**src/rtl/seq_mult_pkg.sv**
```systemverilog
// Shared types and constants for the sequential shift-add multiplier.
// Holds the FSM state type, the counter-width helper and the legal operand-width range.
package seq_mult_pkg;

    typedef enum logic [1:0] {
        IDLE,
        BUSY,
        DONE
    } state_e;

    localparam int unsigned N_MIN = 2;
    localparam int unsigned N_MAX = 32;

    function automatic int unsigned CNT_W(input int unsigned n);
        return $clog2(n + 1);
    endfunction

endpackage

```
**src/rtl/seq_mult_signfix.sv**
```systemverilog
// Splits a W-bit operand into an unsigned magnitude and a sign bit.
// When is_signed is low the value passes through unchanged with sign=0.
module seq_mult_signfix #(
    parameter int unsigned W = 8
) (
    input  logic [W-1:0] value,
    input  logic         is_signed,
    output logic [W-1:0] magnitude,
    output logic         sign
);

    // -2^(W-1) negates to itself, which reads correctly as an unsigned magnitude
    always_comb begin
        sign      = is_signed & value[W-1];
        magnitude = sign ? (~value + {{(W-1){1'b0}}, 1'b1}) : value;
    end

endmodule

```
**src/rtl/seq_multiplier.sv**
```systemverilog
// Sequential NxN shift-add multiplier with valid/ready handshakes, signed or unsigned per operation.
// Define SEQMUL_EARLY_TERM_EN to finish as soon as no set multiplier bits remain.
module seq_multiplier
    import seq_mult_pkg::*;
#(
    parameter int unsigned N = 8
) (
    input  logic           clk,
    input  logic           reset,
    input  logic           in_valid,
    output logic           in_ready,
    input  logic [N-1:0]   multiplicand,
    input  logic [N-1:0]   multiplier,
    input  logic           is_signed,
    output logic           out_valid,
    input  logic           out_ready,
    output logic [2*N-1:0] product
);

    localparam int unsigned CW = CNT_W(N);
    localparam logic [N-1:0] ONE_N = {{(N-1){1'b0}}, 1'b1};

    if ((N < N_MIN) || (N > N_MAX)) begin : g_bad_n
        $error("seq_multiplier: N out of range");
    end

    state_e           state_q, state_d;
    logic [N-1:0]     a_mag_q, a_mag_d;
    logic [N-1:0]     b_mag_q, b_mag_d;
    logic             neg_q, neg_d;
    logic [2*N-1:0]   acc_q, acc_d;
    logic [2*N-1:0]   product_q, product_d;
    logic [CW-1:0]    cnt_q, cnt_d;

    logic [N-1:0]     a_mag_in, b_mag_in;
    logic             a_sign, b_sign;
    logic [2*N-1:0]   addend, acc_sum;
    logic             last_step;

    seq_mult_signfix #(.W(N)) u_fix_a (
        .value     (multiplicand),
        .is_signed (is_signed),
        .magnitude (a_mag_in),
        .sign      (a_sign)
    );

    seq_mult_signfix #(.W(N)) u_fix_b (
        .value     (multiplier),
        .is_signed (is_signed),
        .magnitude (b_mag_in),
        .sign      (b_sign)
    );

    always_comb begin
        state_d   = state_q;
        a_mag_d   = a_mag_q;
        b_mag_d   = b_mag_q;
        neg_d     = neg_q;
        acc_d     = acc_q;
        cnt_d     = cnt_q;
        product_d = product_q;
        in_ready  = 1'b0;
        out_valid = 1'b0;
        addend    = '0;
        acc_sum   = acc_q;
        last_step = 1'b0;

        case (state_q)
            IDLE: begin
                in_ready = 1'b1;
                if (in_valid) begin
                    a_mag_d = a_mag_in;
                    b_mag_d = b_mag_in;
                    neg_d   = a_sign ^ b_sign;
                    acc_d   = '0;
                    cnt_d   = '0;
                    state_d = BUSY;
                end
            end
            BUSY: begin
                if (|(b_mag_q & (ONE_N << cnt_q)))
                    addend = {{N{1'b0}}, a_mag_q} << cnt_q;
                acc_sum = acc_q + addend;
                acc_d   = acc_sum;
                cnt_d   = cnt_q + CW'(1);
`ifdef SEQMUL_EARLY_TERM_EN
                last_step = (cnt_q == CW'(N - 1)) || (((b_mag_q >> cnt_q) >> 1) == '0);
`else
                last_step = (cnt_q == CW'(N - 1));
`endif
                // The result is registered from this step's sum, so DONE already sees it
                if (last_step) begin
                    product_d = neg_q ? (~acc_sum + {{(2*N-1){1'b0}}, 1'b1}) : acc_sum;
                    state_d   = DONE;
                end
            end
            DONE: begin
                out_valid = 1'b1;
                if (out_ready)
                    state_d = IDLE;
            end
            default: state_d = IDLE;
        endcase
    end

    always_ff @(posedge clk) begin
        if (reset) begin
            state_q   <= IDLE;
            a_mag_q   <= '0;
            b_mag_q   <= '0;
            neg_q     <= 1'b0;
            acc_q     <= '0;
            cnt_q     <= '0;
            product_q <= '0;
        end else begin
            state_q   <= state_d;
            a_mag_q   <= a_mag_d;
            b_mag_q   <= b_mag_d;
            neg_q     <= neg_d;
            acc_q     <= acc_d;
            cnt_q     <= cnt_d;
            product_q <= product_d;
        end
    end

    assign product = product_q;

endmodule

```
**config.mk**
```make
export PLATFORM = ihp-sg13g2
export DESIGN_NAME = seq_multiplier
export DESIGN_NICKNAME = d
export VERILOG_FILES = /design/src/rtl/seq_mult_pkg.sv /design/src/rtl/seq_mult_signfix.sv /design/src/rtl/seq_multiplier.sv
export SDC_FILE = /design/constraint.sdc
export NUM_CORES = 1
export LEC_CHECK = 0
export CAP_MARGIN = 20
export CORE_MARGIN = 18
export CORE_UTILIZATION = 30
export DETAILED_ROUTE_END_ITERATION = 7
export DONT_BUFFER_PORTS = 1
export PLACE_DENSITY = 0.46
export SYNTH_ARGS = -nofsm -noshare
export SYNTH_HDL_FRONTEND = slang
export SYNTH_SLANG_ARGS = --single-unit
export TNS_END_PERCENT = 20
```
**constraint.sdc**
```tcl
create_clock -name clk -period 3.5 [get_ports clk]
set_input_delay 0.175 -clock clk [delete_from_list [all_inputs] [get_ports clk]]
set_output_delay 0.175 -clock clk [all_outputs]
set_load 0.005 [all_outputs]
```
==> impl_metrics.tcl, run 1 <==
set metrics [dict create \
    status "complete, no violations" \
    yosysWarnings 1 \
    cts_tree "done" \
    core-area_sq_um 27900 \
    cts_made_buffers 9 \
    initial_utilization 0.305 \
    cp.required_ns 3.57 \
    vias_per_cell 6.24 \
    holdBufCountCts 0 \
    synth_seq_cells 55 \
    insertion_delay_ns 0.19 \
    ys_types 37 \
    fin_crit_sh 0.904 \
    track_usage 0.0588 \
    die_w_um 204 \
    grt_pass1_vias 4519 \
    mostFrequentLayoutCells "nor2_1 (103), nand2_1 (56), dfrbpq_1 (55), tiehi (55), a21oi_1 (54)" \
    hold_path_class "in -> reg" \
    p_switching_uw 240 \
    crit_chain "buf_1 -> or2_1 -> a22oi_1 -> o21ai_1 -> a221oi_1 -> or3_1 -> a221oi_1 -> o21ai_1 -> or4_1 -> a22oi_1 -> buf_2 -> a21o_1 -> o21ai_1 -> o21ai_1 -> xnor2_1 -> xnor2_1 -> a21oi_1" \
    wl_metal3_um 8090 \
    slowest_delay_ns 0.30 \
    dr.max_layer_used "Metal4" \
    slew_headroom 0.792 \
    intPower_mw 1.11 \
    slew_viol_final 0 \
    antenna_found_initial 0 \
    p_comb_frac 0.093 \
    die-height_um 204 \
    drive_gt1_frac 0.0276 \
    power_frac_seq 0.652 \
    max_freq_mhz 316 \
    maxCapViolations 0 \
    clock_sinks 55 \
    cts_setup_buffers 0 \
    holdWs_ns 0.0427 \
    postRouteAntennaNets 0 \
    gp_congestion 0.507 \
    antenna_cells 0 \
    power_per_cell_area_nw_per_um2 153 \
    num-fill-cells 1970 \
    worst-endpoint-arrival_ns 3.23 \
    final_hold_viol_count 0 \
    taps 0 \
    overflow 0 \
    drt-initial-drc-count 166 \
    grt_max_degree 56 \
    swShare 0.178 \
    fin_nets 710 \
    dp_hpwl_um 14500 \
    cpMostUsedCell "o21ai_1" \
    endpoint_kind "flop" \
    grt_pass1_wl_um 28500 \
    vias 4296 \
    setup_viol 0 \
    metal4_length_um 312 \
    worstMarginPinSlew_ns 0.521 \
    drt_pass1_iterations 4 \
    crit_path_top_delay_cell "dfrbpq_1" \
    final_common_cell "nor2_1" \
    drv_fanout 0 \
    cts.clk_slew.worst_paths_ns 0.03 \
    r2r_slack_ns 0.34 \
    place.port_buffers 0 \
    wl_metal2_um 9450 \
    path_max_fanout 8 \
    synthFlopType "dfrbpq_1" \
    cts_root_buf "buf_8" \
    clk_path_buf_depth 2 \
    wl_um 17800 \
    htree_levels 3 \
    clkPwrFrac 0.255 \
    syn_inst 643 \
    syn_area_sq_um 8510 \
    area_growth_pct 3.98 \
    p_leak_nw 1200 \
    vdd_drop_max_mv 3.65 \
    dieArea_sq_um 41800 \
    yosysSeqAreaShare 0.316 \
    period_needed_ns 3.16 \
    pin_count 39 \
    wire_per_inst_um 25.9 \
    drc 0 \
    criticalPathCategory "reg -> reg" \
    synth.avg_cell_area_sq_um 13.2 \
    finish.utilization 0.317 \
    worst_setup_path_start_kind "flop" \
    clock_skew_ns 0.00194 \
    cts_resized 0 \
    rows 44 \
]
-- power groups by stage --
stage          Sequential, mW  Combinational [mW]  Clock, mW
6_report                0.882               0.126      0.344
5_1_grt                 0.883               0.141      0.380
4_1_cts                 0.882               0.126      0.364
3_5_place_dp            0.891               0.125          0
3_3_place_gp            0.890               0.124          0
2_1_floorplan           0.882               0.119          0
-- through the flow --
step | cells | setup WS (ns) | setup TNS, ns | area (sq um) | power (mW)
after global routing | 688 | -0.0138 | -0.0138 | 8850 | 1.40
after floorplan | 697 | 0.910 | 0 | 8910 | 1.00
final | 688 | 0.337 | 0 | 8850 | 1.35
after detailed placement | 678 | 0.256 | 0 | 8630 | 1.02
after global placement | 678 | 0.336 | 0 | 8630 | 1.01
after CTS | 688 | 0.240 | 0 | 8850 | 1.37
-- area by class of cell --
class	instances	area [sq um]	area share
clock buffers	9	212	0.0240
inverters	21	114	0.0129
flip-flops and latches	55	2690	0.304
tie cells	55	399	0.0451
multi-input cells	514	5190	0.586
clock inverters	1	5.44	0.000615
repair buffers	33	243	0.0275
-- metal layers --
layer / vias up / GRT usage
Metal2: 1964 / 0.144
Metal3: 47 / 0.0964
Metal5: - / 0
Metal4: 0 / 0.000214
Metal1: 2285 / -
-- critical path: cells and delay by family, from the launching register on --
| kind | cells | cell delay, ns |
|---|---|---|
| xor+xnor | 2 | 0.31 |
| compound gates | 10 | 1.55 |
| simple gates | 3 | 0.51 |
| buf+inv | 2 | 0.38 |
| flops | 1 | 0.30 |
-- kinds of logic after synthesis --
family	synth area share
multiplexers	0.0484
AO/OA/AOI/OAI	0.176
XOR/XNOR	0.0801
other	0.000852
buffers and inverters	0.0737
AND/OR/NAND/NOR	0.304
flip-flops	0.316
-- state kept, by name, indices dropped and copies added (netlist names) --
register and count:
neg_q 1, acc_q 16, state_q 2, a_mag_q 8, product 16, b_mag_q 8
cnt_q 4
-- cell usage after synthesis, types with 2 or more instances --
library cell	instances	share of area
buf_1	40	0.034
mux2_1	8	0.017
mux4_1	7	0.031
o21ai_1	53	0.056
a22oi_1	24	0.031
nand3_1	25	0.027
nand4_1	8	0.010
or2_1	10	0.011
or3_1	4	0.0060
nor2_1	103	0.088
nor4_1	2	0.0026
or4_1	5	0.0085
a21o_1	12	0.018
and3_1	5	0.0075
buf_2	5	0.0053
nand3b_1	2	0.0030
inv_1	21	0.013
nor4_2	2	0.0051
xnor2_1	35	0.060
a21oi_1	54	0.058
nor2b_1	13	0.014
a221oi_1	8	0.014
buf_8	5	0.014
nand2_1	56	0.048
and2_1	21	0.022
nor3_1	23	0.025
and4_1	3	0.0051
xor2_1	12	0.020
dfrbpq_1	55	0.32
nand2b_1	13	0.014
nor2b_2	3	0.0045
-- path summary, 6_finish.rpt --
check             start          end  depth (start not counted)
max            cnt_q[0]  product[14]                         17
min               reset   product[4]                          1
max reg2reg    cnt_q[0]  product[14]                         17
min reg2reg  b_mag_q[7]   b_mag_q[7]                          2
Power figures use the tool's default switching activity.
==> inputs of run 2 (changes only) <==
--- a/config.mk
+++ b/config.mk
@@ -5,12 +5,14 @@
 export SDC_FILE = /design/constraint.sdc
 export NUM_CORES = 1
 export LEC_CHECK = 0
+export ABC_AREA = 1
 export CAP_MARGIN = 20
 export CORE_MARGIN = 18
 export CORE_UTILIZATION = 30
 export DETAILED_ROUTE_END_ITERATION = 7
 export DONT_BUFFER_PORTS = 1
 export PLACE_DENSITY = 0.46
+export SLEW_MARGIN = 20
 export SYNTH_ARGS = -nofsm -noshare
 export SYNTH_HDL_FRONTEND = slang
 export SYNTH_SLANG_ARGS = --single-unit
==> run 2 against run 1 <==
Net effect: utilization grew 1.1 points; final area is 14% lower; register-to-register slack improved by 0.16 ns; first-iteration DRC count shrank 36%; setup slack improved by 0.16 ns; clock power grew 1%; fmax grew 5.5%; power increased by 0.65%; worst hold slack better by 0.0039 ns; die area is 14% lower; global-route usage is 0.30 points lower; sequential power increased by 0.5%; critical path type unchanged; largest cell class unchanged.
==> impl_metrics.tcl, run 2 <==
set metrics [dict create \
    taps 0 \
    max_freq_mhz 334 \
    setup_ws_ns 0.502 \
    rsz0062_at_grt "no" \
    vdd_drop_max_mv 3.89 \
    rr_startpoint "cnt_q[1]" \
    path_max_fanout 8 \
    dp_hpwl_um 12000 \
    clock_skew_ns 0.00343 \
    cts_root_buf "buf_8" \
    pin_count 39 \
    yosysSeqAreaShare 0.379 \
    criticalPathCategory "reg -> reg" \
    maxCapViolations 0 \
    antenna_found_initial 0 \
    holdBufCountCts 0 \
    power_per_cell_area_nw_per_um2 179 \
    insertion_delay_ns 0.18 \
    grt_max_degree 26 \
    final_common_cell "nand2_1" \
    postRouteAntennaNets 0 \
    antenna_cells 0 \
    vias 3509 \
    place.port_buffers 0 \
    status "complete, no violations" \
    clk_path_buf_depth 2 \
    drv_fanout 0 \
    worst_hold_startpoint "reset" \
    mostFrequentLayoutCells "nand2_1 (140), inv_1 (64), dfrbpq_1 (55), tiehi (55), nor2_1 (50)" \
    gp_congestion 0.494 \
    die-height_um 190 \
    yosysWarnings 1 \
    grt_pass1_vias 3512 \
    cts_tree "done" \
    synth.avg_cell_area_sq_um 12.7 \
    place_area_sq_um 7400 \
    htree_levels 3 \
    yosysMostFrequentCell "nand2_1" \
    vias_per_cell 5.63 \
    die_w_um 190 \
    place_inst 613 \
    hold_path_class "in -> reg" \
    clock_sinks 55 \
    drc 0 \
    slew_viol_final 0 \
    yosysTopAreaCellShare 0.379 \
    syn_area_sq_um 7110 \
    area_growth_pct 7.06 \
    ys_types 31 \
    wl_um 14600 \
    worst_setup_path_start_kind "flop" \
    finish.utilization 0.328 \
    setup_viol 0 \
    cts_setup_buffers 0 \
    drt-initial-drc-count 106 \
    initial_utilization 0.306 \
    wl_metal2_um 8170 \
    synthTopCellsByArea "dfrbpq_1 (38%), nand2_1 (14%), a21oi_1 (5.2%)" \
    setup_tns_ns 0 \
    worstMarginPinSlew_ns 0.409 \
    endpoint_kind "flop" \
    cts.clk_slew.worst_paths_ns 0.03 \
    fin_nets 645 \
    rows 40 \
    overflow 0 \
    cts_made_buffers 9 \
    finalPower_mw 1.36 \
    wire_per_inst_um 23.4 \
    drt_pass1_iterations 4 \
    grt_pass1_wl_um 22900 \
    wl_metal3_um 6310 \
    cts_resized 0 \
    slew_headroom 0.837 \
    synthFlopType "dfrbpq_1" \
    fin_cells 623 \
    drive_gt1_frac 0.0626 \
    post_synth_most_frequent_cells "nand2_1 (140), inv_1 (63), dfrbpq_1 (55)" \
    period_needed_ns 3.00 \
    track_usage 0.0557 \
    metal4_length_um 113 \
    dieArea_sq_um 36100 \
    syn_inst 559 \
    final_hold_viol_count 0 \
    dp_slack_ns 0.491 \
    cp.required_ns 3.57 \
    holdWs_ns 0.0466 \
    core-area_sq_um 23200 \
    p_leak_nw 988 \
    worst-endpoint-arrival_ns 3.06 \
    fin_crit_sh 0.857 \
    yosysTopAreaCell "dfrbpq_1" \
    synth_seq_cells 55 \
    cp-startpoint "cnt_q[1]" \
    design_area_sq_um 7620 \
]
## run 2: changes by cell type after synthesis, sizes merged, moves of 12 or more
| cell | previous run | this run |
|---|---|---|
| xnor2 | 35 | 21 |
| buf | 52 | 20 |
| a21oi | 54 | 42 |
| o21ai | 53 | 37 |
| and2 | 21 | 2 |
| nand2 | 57 | 157 |
| nor3 | 24 | 7 |
| nor2 | 104 | 55 |
| inv | 21 | 64 |
## run 2: layout make-up
type	instances	area [sq um]
multi-input cells	419	3800
tie cells	55	399
clock inverters	1	5.44
inverters	64	361
fillers	1595	15600
flip-flops and latches	55	2690
repair buffers	20	145
clock buffers	9	212
## run 2: worst paths after layout
kind,to,slack [ns],cells after the start
max,product[15],0.50,27
min,state_q[1],0.05,1
max reg2reg,product[15],0.50,27
min reg2reg,b_mag_q[1],0.30,2
## run 2: cell families after synthesis
group | after synthesis | share of synthesized area
DFF | 55 | 0.379
muxes | 1 | 0.00255
xor gates and xnor gates | 36 | 0.0735
AOI/OAI and AO/OA | 103 | 0.139
buffers and inverters | 84 | 0.0862
and+or+nand+nor | 279 | 0.319
other | 1 | 0.00102
## run 2: routing by layer
metal   track usage  vias up  share of wire
Metal5            0        -              0
Metal4            0        0         0.0077
Metal3       0.0868       31           0.43
Metal2        0.143     1580           0.56
Metal1            -     1898              -
## run 2: worst max-delay path, cell delays in order (launching register included)
cell and delay [ns]:
dfrbpq_1 0.25, buf_1 0.19, nand2_1 0.12, nor2b_2 0.06, nor2_1 0.05, nand2_2 0.06, nand4_1 0.22, nor2b_2 0.10
nand2_1 0.08, nor2b_1 0.10, xnor2_1 0.13, nand2b_1 0.12, nor2_1 0.14, nand3_1 0.15, o21ai_1 0.20, nand2_2 0.09
nor2_2 0.08, nand3_1 0.13, nor2_2 0.08, nand2_2 0.06, inv_1 0.04, nand2_1 0.05, nor2_1 0.07, a21oi_1 0.08
nand2_1 0.04, nand2_1 0.05, nor2b_1 0.10, nor2b_2 0.04
## run 2: power breakdown
group | internal [mW] | switching (mW) | total [mW]
Clock | 0.190 | 0.157 | 0.349
Combinational | 0.0428 | 0.0828 | 0.126
Sequential | 0.875 | 0.0113 | 0.886
Total | 1.11 | 0.252 | 1.36
==> inputs of run 3 (changes only) <==
--- a/config.mk
+++ b/config.mk
@@ -7,11 +7,12 @@
 export LEC_CHECK = 0
 export ABC_AREA = 1
 export CAP_MARGIN = 20
+export CORE_ASPECT_RATIO = 1.1
 export CORE_MARGIN = 18
-export CORE_UTILIZATION = 30
+export CORE_UTILIZATION = 64
 export DETAILED_ROUTE_END_ITERATION = 7
 export DONT_BUFFER_PORTS = 1
-export PLACE_DENSITY = 0.46
+export PLACE_DENSITY = 0.84
 export SLEW_MARGIN = 20
 export SYNTH_ARGS = -nofsm -noshare
 export SYNTH_HDL_FRONTEND = slang
==> run 3 against run 2 <==
Net effect: clock power decreased by 35%; wire length decreased by 13%; non-clock buffer count increased by 5; clock skew increased by 0.0057 ns; critical path depth increased by 2; register-to-register slack got worse by 0.03 ns; sequential cell count unchanged; final cell count increased by 0.80%; via count increased by 4.2%; first-iteration DRC count increased to 2.8 times the previous value; global-route usage increased by 3.6 points; largest power group unchanged.
==> impl_metrics.tcl, run 3 (synthesized netlist as in run 2, its figures left out) <==
set metrics [dict create \
    status "complete, no violations" \
    antenna_found_initial 0 \
    final_common_cell "nand2_1" \
    wire_per_inst_um 20.3 \
    worst-endpoint-arrival_ns 3.15 \
    fin_nets 650 \
    cts_root_buf "buf_4" \
    vias_per_cell 5.82 \
    overflow 0 \
    drive_gt1_frac 0.0621 \
    dp_hpwl_um 10400 \
    worstMarginPinSlew_ns 0.302 \
    endpoint_kind "flop" \
    area_growth_pct 6.68 \
    slew_viol_final 0 \
    setup_tns_ns 0 \
    drt_pass1_iterations 4 \
    drv_fanout 0 \
    cp.required_ns 3.62 \
    mostFrequentLayoutCells "nand2_1 (140), inv_1 (64), dfrbpq_1 (55), tiehi (55), nor2_1 (50)" \
    dieArea_sq_um 20000 \
    finish.utilization 0.693 \
    path_max_fanout 8 \
    max_freq_mhz 331 \
    crit_path_top_delay_cell "dfrbpq_1" \
    p_leak_nw 233 \
    design_area_sq_um 7590 \
    grt_max_degree 18 \
    rows 29 \
    core-area_sq_um 10900 \
    place.port_buffers 0 \
    cts_setup_buffers 0 \
    worst_setup_path_start_kind "flop" \
    die_w_um 137 \
    slew_headroom 0.880 \
    final_hold_viol_count 0 \
    cts_tree "done" \
    criticalPathCategory "reg -> reg" \
    gp_congestion 0.482 \
    grt_pass1_wl_um 21000 \
    pin_count 39 \
    setup_viol 0 \
    htree_levels 3 \
    rsz0062_at_grt "no" \
    drt-initial-drc-count 292 \
    clock_skew_ns 0.00913 \
    postRouteAntennaNets 0 \
    period_needed_ns 3.02 \
    die-height_um 147 \
    fin_crit_sh 0.864 \
    cts_resized 0 \
    cpMostUsedCell "nand2_2" \
    grt_pass1_vias 3539 \
    r2r_slack_ns 0.48 \
    clock_sinks 55 \
    hold_path_class "in -> reg" \
    place_area_sq_um 7410 \
    insertion_delay_ns 0.24 \
    taps 0 \
    slowest_delay_ns 0.27 \
    power_per_cell_area_nw_per_um2 163 \
    vias 3655 \
    initial_utilization 0.650 \
    wl_um 12700 \
    drc 0 \
    antenna_cells 0 \
    clk_path_buf_depth 2 \
    cts_made_buffers 9 \
    vdd_drop_max_mv 2.51 \
    holdWs_ns 0.0279 \
    num-fill-cells 589 \
    maxCapViolations 0 \
    track_usage 0.0916 \
    cts.clk_slew.worst_paths_ns 0.06 \
]
==> run 3: changes by cell type in the layout (fill, tap and decap cells not counted), sizes merged <==
cell	before	now
dlygate4sd3	0	2
buf	29	32
==> run 3: area by class of cell <==
type | instances | area, sq um | share of cell area
inverters | 64 | 361 | 0.0476
flip-flops and latches | 55 | 2690 | 0.355
multi-input cells | 419 | 3800 | 0.501
clock buffers | 9 | 131 | 0.0172
repair buffers | 25 | 200 | 0.0263
clock inverters | 1 | 5.44 | 0.000717
tie cells | 55 | 399 | 0.0526
==> run 3: metal layers <==
| metal | GRT usage | vias up | routed length (um) |
|---|---|---|---|
| Metal5 | 0 | - | 0 |
| Metal4 | 0.00182 | 0 | 650 |
| Metal3 | 0.124 | 115 | 4680 |
| Metal2 | 0.254 | 1625 | 7400 |
| Metal1 | - | 1915 | - |
==> run 3: what timing repair did <==
item	in CTS	in global routing
setup endpoints to repair	0	0
hold buffers	2	0
endpoints found under the hold margin	17	0
==> run 3: worst paths after layout <==
| path | endpoint | cells after the start | startpoint |
|---|---|---|---|
| worst max-delay path | product[15] | 29 | cnt_q[0] |
| worst min-delay path | a_mag_q[7] | 2 | multiplicand[7] |
| worst max register to register | product[15] | 29 | cnt_q[0] |
| worst min register to register | b_mag_q[1] | 2 | b_mag_q[1] |
==> run 3: per-stage QoR <==
stage / total power, mW / setup WS, ns / cells
after floorplan: 1.00 / 1.01 / 613
after global placement: 1.01 / 0.716 / 614
after detailed placement: 1.02 / 0.561 / 614
after CTS: 1.24 / 0.518 / 626
after global routing: 1.28 / 0.234 / 628
final: 1.24 / 0.476 / 628
==> run 3: report_power, final <==
| part | switching, mW | internal (mW) |
|---|---|---|
| logic | 0.0827 | 0.0447 |
| registers | 0.0104 | 0.871 |
| clock network | 0.131 | 0.0957 |
==> run 3: worst max-delay path: cells and delay by family, from the launching register on <==
kind                   cells  cell delay, ns
AND/OR/NAND/NOR           23            1.78
AO/OA/AOI/OAI              3            0.41
buffers and inverters      2            0.31
flip-flops                 1            0.27
XOR/XNOR                   1            0.14
